## config.mk

```make
export PLATFORM = ihp-sg13g2
export DESIGN_NAME = mem_wb_stage
export DESIGN_NICKNAME = d
export VERILOG_FILES = /design/src/rtl/mem_wb_stage.sv
export SDC_FILE = /design/constraint.sdc
export NUM_CORES = 1
export LEC_CHECK = 0
export BUFFER_PORTS_ARGS = -buffer_cell sg13g2_buf_2
export CORE_MARGIN = 22
export CORE_UTILIZATION = 41
export DETAILED_ROUTE_END_ITERATION = 12
export GPL_TIMING_DRIVEN = 0
export PLACE_DENSITY_LB_ADDON = 0.12
export SYNTH_ARGS = -nofsm -noshare
export SYNTH_HDL_FRONTEND = slang
export SYNTH_SLANG_ARGS = --single-unit
```

## constraint.sdc

```tcl
create_clock -name clk -period 2.6 [get_ports clk]
set_input_delay 0.52 -clock clk [delete_from_list [all_inputs] [get_ports clk]]
set_output_delay 0.52 -clock clk [all_outputs]
set_load 0.02 [all_outputs]
```

## src/rtl/mem_wb_stage.sv

```systemverilog
// MEM/WB pipeline register: selects writeback data, qualifies the register-file
// write, keeps the last completed write for ID-stage bypass. Optional retired-
// instruction counter is built only when RETIRE_COUNT_EN is defined.
module mem_wb_stage #(
    parameter int RETIRE_W = 32
) (
    input  logic                clk,
    input  logic                rst,
    input  logic                stall,
    input  logic                flush,
    input  logic                in_valid,
    input  logic [31:0]         alu_result,
    input  logic [31:0]         read_data,
    input  logic [31:0]         pc_plus4,
    input  logic [4:0]          write_reg,
    input  logic                regwrite,
    input  logic [1:0]          memtoreg,
    output logic                out_valid,
    output logic [31:0]         wb_data,
    output logic [4:0]          wb_reg,
    output logic                wb_regwrite,
    output logic                lw_en,
    output logic [4:0]          lw_reg,
    output logic [31:0]         lw_data,
    output logic [RETIRE_W-1:0] retire_count
);

    logic        valid_q, valid_d;
    logic [31:0] data_q, data_d;
    logic [4:0]  reg_q, reg_d;
    logic        regwrite_q, regwrite_d;
    logic        lw_en_q, lw_en_d;
    logic [4:0]  lw_reg_q, lw_reg_d;
    logic [31:0] lw_data_q, lw_data_d;
    logic [31:0] sel_data_s;

    // Writeback source select
    always_comb begin
        sel_data_s = alu_result;
        case (memtoreg)
            2'b00:   sel_data_s = alu_result;
            2'b01:   sel_data_s = read_data;
            2'b10:   sel_data_s = pc_plus4;
            default: sel_data_s = alu_result;
        endcase
    end

    // Next-state: flush beats stall beats normal load
    always_comb begin
        valid_d    = valid_q;
        data_d     = data_q;
        reg_d      = reg_q;
        regwrite_d = regwrite_q;
        lw_en_d    = lw_en_q;
        lw_reg_d   = lw_reg_q;
        lw_data_d  = lw_data_q;
        if (flush) begin
            valid_d    = 1'b0;
            data_d     = 32'd0;
            reg_d      = 5'd0;
            regwrite_d = 1'b0;
            lw_en_d    = 1'b0;
        end else if (stall) begin
            valid_d    = valid_q;
        end else begin
            valid_d    = in_valid;
            data_d     = sel_data_s;
            reg_d      = write_reg;
            // x0 is never written, so it is never a bypass source either
            regwrite_d = in_valid & regwrite & (write_reg != 5'd0);
            if (regwrite_q) begin
                lw_en_d   = 1'b1;
                lw_reg_d  = reg_q;
                lw_data_d = data_q;
            end else begin
                lw_en_d   = lw_en_q;
            end
        end
    end

    // Pipeline and bypass registers
    always_ff @(posedge clk) begin
        if (rst) begin
            valid_q    <= 1'b0;
            data_q     <= 32'd0;
            reg_q      <= 5'd0;
            regwrite_q <= 1'b0;
            lw_en_q    <= 1'b0;
            lw_reg_q   <= 5'd0;
            lw_data_q  <= 32'd0;
        end else begin
            valid_q    <= valid_d;
            data_q     <= data_d;
            reg_q      <= reg_d;
            regwrite_q <= regwrite_d;
            lw_en_q    <= lw_en_d;
            lw_reg_q   <= lw_reg_d;
            lw_data_q  <= lw_data_d;
        end
    end

`ifdef RETIRE_COUNT_EN
    logic [RETIRE_W-1:0] retire_q, retire_d;

    // Count every WB-stage valid instruction leaving on a non-stalled edge
    always_comb begin
        retire_d = retire_q;
        if (!stall && valid_q) begin
            retire_d = retire_q + {{(RETIRE_W-1){1'b0}}, 1'b1};
        end else begin
            retire_d = retire_q;
        end
    end

    // Retire counter register
    always_ff @(posedge clk) begin
        if (rst) begin
            retire_q <= {RETIRE_W{1'b0}};
        end else begin
            retire_q <= retire_d;
        end
    end

    assign retire_count = retire_q;
`else
    assign retire_count = {RETIRE_W{1'b0}};
`endif

    assign out_valid   = valid_q;
    assign wb_data     = data_q;
    assign wb_reg      = reg_q;
    assign wb_regwrite = regwrite_q;
    assign lw_en       = lw_en_q;
    assign lw_reg      = lw_reg_q;
    assign lw_data     = lw_data_q;

endmodule

```

==> qor.yml <==
pwr:
  power.density_mw_per_mm2: 283.5
  p_leak_nw: 534.4
  ir_worst_vdd_v: 0.006356
  total_power_mw: 3.285
placed_design:
  postPlaceCellArea_sq_mm: 0.01082
  hpwl_microns: 21600
  gp_congestion: 0.6140
  portBuffers: 183
  dpl_worst_slack_ps: 707.7
routing:
  ant_nets: 0
  drtPass1Iterations: 4
  vias: 4486
  post_drt_via_cell_ratio: 5.290
  drc: 0
  first_iter_violations: 149
  wl_microns: 25580
  avgRoutedWirePerCell_microns: 30.17
sta:
  timing.final.crit_share_pct: 61.33
  drv_fanout: 1
  fin_skew_ps: 4.793
  maxSlewViolCount: 0
  setup_slack_ps: 1005
  fmax_ghz: 0.6271
  worst_slew_pin_slew_ps: 391.9
  hold_viol_final: 0
  setup_viol: 0
  finalSetupTns_ps: 0
  slew_headroom_pct: 84.37
  post-route-min-period_ps: 1595
  rsz0062_at_grt: "false"
yosys:
  synth_compound_area_share_pct: 9.230
  netlist_instances: 493
  synth_warnings: 1
  yosysSeqAreaShare_pct: 46.80
  synth_comb_area_leader: "simple AND/OR/NAND/NOR gates"
  synth_seq_cells: 77
  synth_area_sq_mm: 0.008060
  yosysUniqueCellTypes: 21
  syn_area_per_cell_sq_um: 16.35
  yosys.area_share.simple_pct: 20.85
  synth-xor-area-share_pct: 0
  muxShareOfSynthArea_pct: 14.41
setup_path:
  r2r_start: "wb_regwrite"
  critPathTopFamily: "buffers and inverters"
  r2r_cells: 7
  cpPeakStageDelay_ps: 390
  cp_max_fo: 8
  slowest_stage: "nor4_2"
  worstSetupEndpointType: "flip-flop"
  cp-start-kind: "input port"
  arrival_ps: 1770
  reg2reg_to: "lw_data[13]"
  crit_chain: "buf_2, buf_8, buf_1, nor4_2, buf_8, buf_1, nand2_2, nand3_1"
  setup.worst_path.class: "input port to flip-flop"
  path_buf_inv: 5
  critPathRequiredTime_ps: 2770
  timing.reg2reg.setup_slack_ps: 1250
final_layout:
  postLayoutCellArea_sq_mm: 0.01159
  final_nets: 956
  diodes: 0
  layout-drive-gt1-share_pct: 27.95
  area_growth_pct: 43.79
cts:
  cts_setup_buffers: 0
  cts_tree: "done"
  cts.sink_count: 77
  cts_buffer_depth: 2
  hold_buffers: 0
  cts_max_level: 4
  cts_resized: 0
  clkLatencyLatePin_ps: 300
  clkTransAtPathRegs_ps: 30
  cts-root-buf: "buf_8"
  numCtsBuffers: 17
worst_hold_path:
  holdPathEnd: "lw_data[25]"
  hold_path_depth: 2
  hold_class: "flip-flop to flip-flop"
  worstHoldStart: "lw_data[25]"
global_routing:
  grt_pass1_wl_microns: 37440
  track_usage_pct: 10.11
  grt_max_degree: 17
  grt_pass1_vias: 4935
  gr-total-overflow: 0
  antenna_found_initial: 0
outcome:
  status: "complete, but fails checks"
  violations: "fanout limit"
job:
  maxCapViolations: 0
floorplan:
  dieArea_sq_mm: 0.03393
  dieWidth_microns: 184.2
  initial_utilization_pct: 42.40
  io_pins: 218
  rows: 36
  taps: 0
  die-height_microns: 184.2
  core_area_sq_mm: 0.01901
cell usage after synthesis:
| master | instances | area (sq um) |
|---|---|---|
| tiehi | 1 | 7.258 |
| nor2b_1 | 4 | 36.29 |
| buf_8 | 4 | 94.35 |
| buf_2 | 20 | 181.4 |
| nor4_2 | 1 | 21.77 |
| inv_1 | 1 | 5.443 |
| mux2_1 | 64 | 1161 |
| o21ai_1 | 39 | 353.8 |
| nand3_1 | 135 | 1225 |
| nand2_2 | 10 | 108.9 |
| a21oi_1 | 43 | 390.1 |
| nor4_1 | 1 | 10.89 |
| nor2_2 | 1 | 10.89 |
| or2_1 | 1 | 9.072 |
| nand2b_1 | 6 | 54.43 |
| buf_1 | 55 | 399.2 |
| dfrbpq_1 | 77 | 3772 |
| inv_2 | 1 | 7.258 |
| nor2_1 | 1 | 7.258 |
| nand2_1 | 27 | 196.0 |
| tielo | 1 | 7.258 |
cells by family (layout without fill, tap and decap cells):
kind of cell,count (synthesis),count (layout)
simple gates,187,187
compound gates,82,82
buf+inv,81,329
flops,77,77
mux,64,64
other cells,2,109
power breakdown:
| part | switching, mW | internal [mW] |
|---|---|---|
| sequential | 0.0134 | 1.63 |
| clock | 0.399 | 0.923 |
| combinational | 0.175 | 0.141 |
| total | 0.587 | 2.70 |
per-layer routing:
layer   wire [microns]  track usage (%)
Metal5               0                0
Metal2           12990            24.46
Metal4             442          0.01334
Metal3           12150            16.83
worst reg2reg max path, stage delays in order, from the launching register on:
cell and delay [ps]:
dfrbpq_1 210, nor2b_1 140, buf_2 110, buf_1 210, buf_2 160, buf_1 190
nand3_1 120, a21oi_1 90
worst max path at each step:
stage,cells past startpoint,slack (ps),start,to
3_3_place_gp,6,1150,stall,wb_data[25]
2_1_floorplan,5,1340,flush,wb_data[27]
4_1_cts,8,1010,stall,wb_data[24]
3_5_place_dp,8,710,stall,wb_data[22]
6_report,8,1010,stall,wb_data[22]
5_1_grt,8,900,stall,wb_data[24]
cell type report:
| class | instances | area (sq um) |
|---|---|---|
| Clock buffer | 17 | 749.3 |
| Fill cell | 1039 | 7419 |
| Buffer | 79 | 675.0 |
| Tie cell | 109 | 791.1 |
| Timing Repair Buffer | 228 | 1987 |
| Multi-Input combinational cell | 333 | 3585 |
| Sequential cell | 77 | 3772 |
| Clock inverter | 3 | 16.33 |
| Inverter | 2 | 12.70 |
layout by cell type (no fill, tap or decap):
| cell type | instances |
|---|---|
| a21oi_1 | 43 |
| buf_1 | 100 |
| buf_16 | 16 |
| buf_2 | 203 |
| buf_8 | 5 |
| dfrbpq_1 | 77 |
| inv_1 | 4 |
| inv_2 | 1 |
| mux2_1 | 64 |
| nand2_1 | 27 |
| nand2_2 | 10 |
| nand2b_1 | 6 |
| nand3_1 | 135 |
| nor2_1 | 1 |
| nor2_2 | 1 |
| nor2b_1 | 4 |
| nor4_1 | 1 |
| nor4_2 | 1 |
| o21ai_1 | 39 |
| or2_1 | 1 |
| tiehi | 77 |
| tielo | 32 |
through the flow:
step                std cells  hold slack (ps)  util [%]
global route              848            324.1     60.97
CTS                       848            307.7     60.97
detailed placement        828            300.0     56.94
floorplan                 600            347.6         -
global placement          783            294.3     55.22
finish                    848            303.8     60.97
Power figures use the tool's default switching activity.
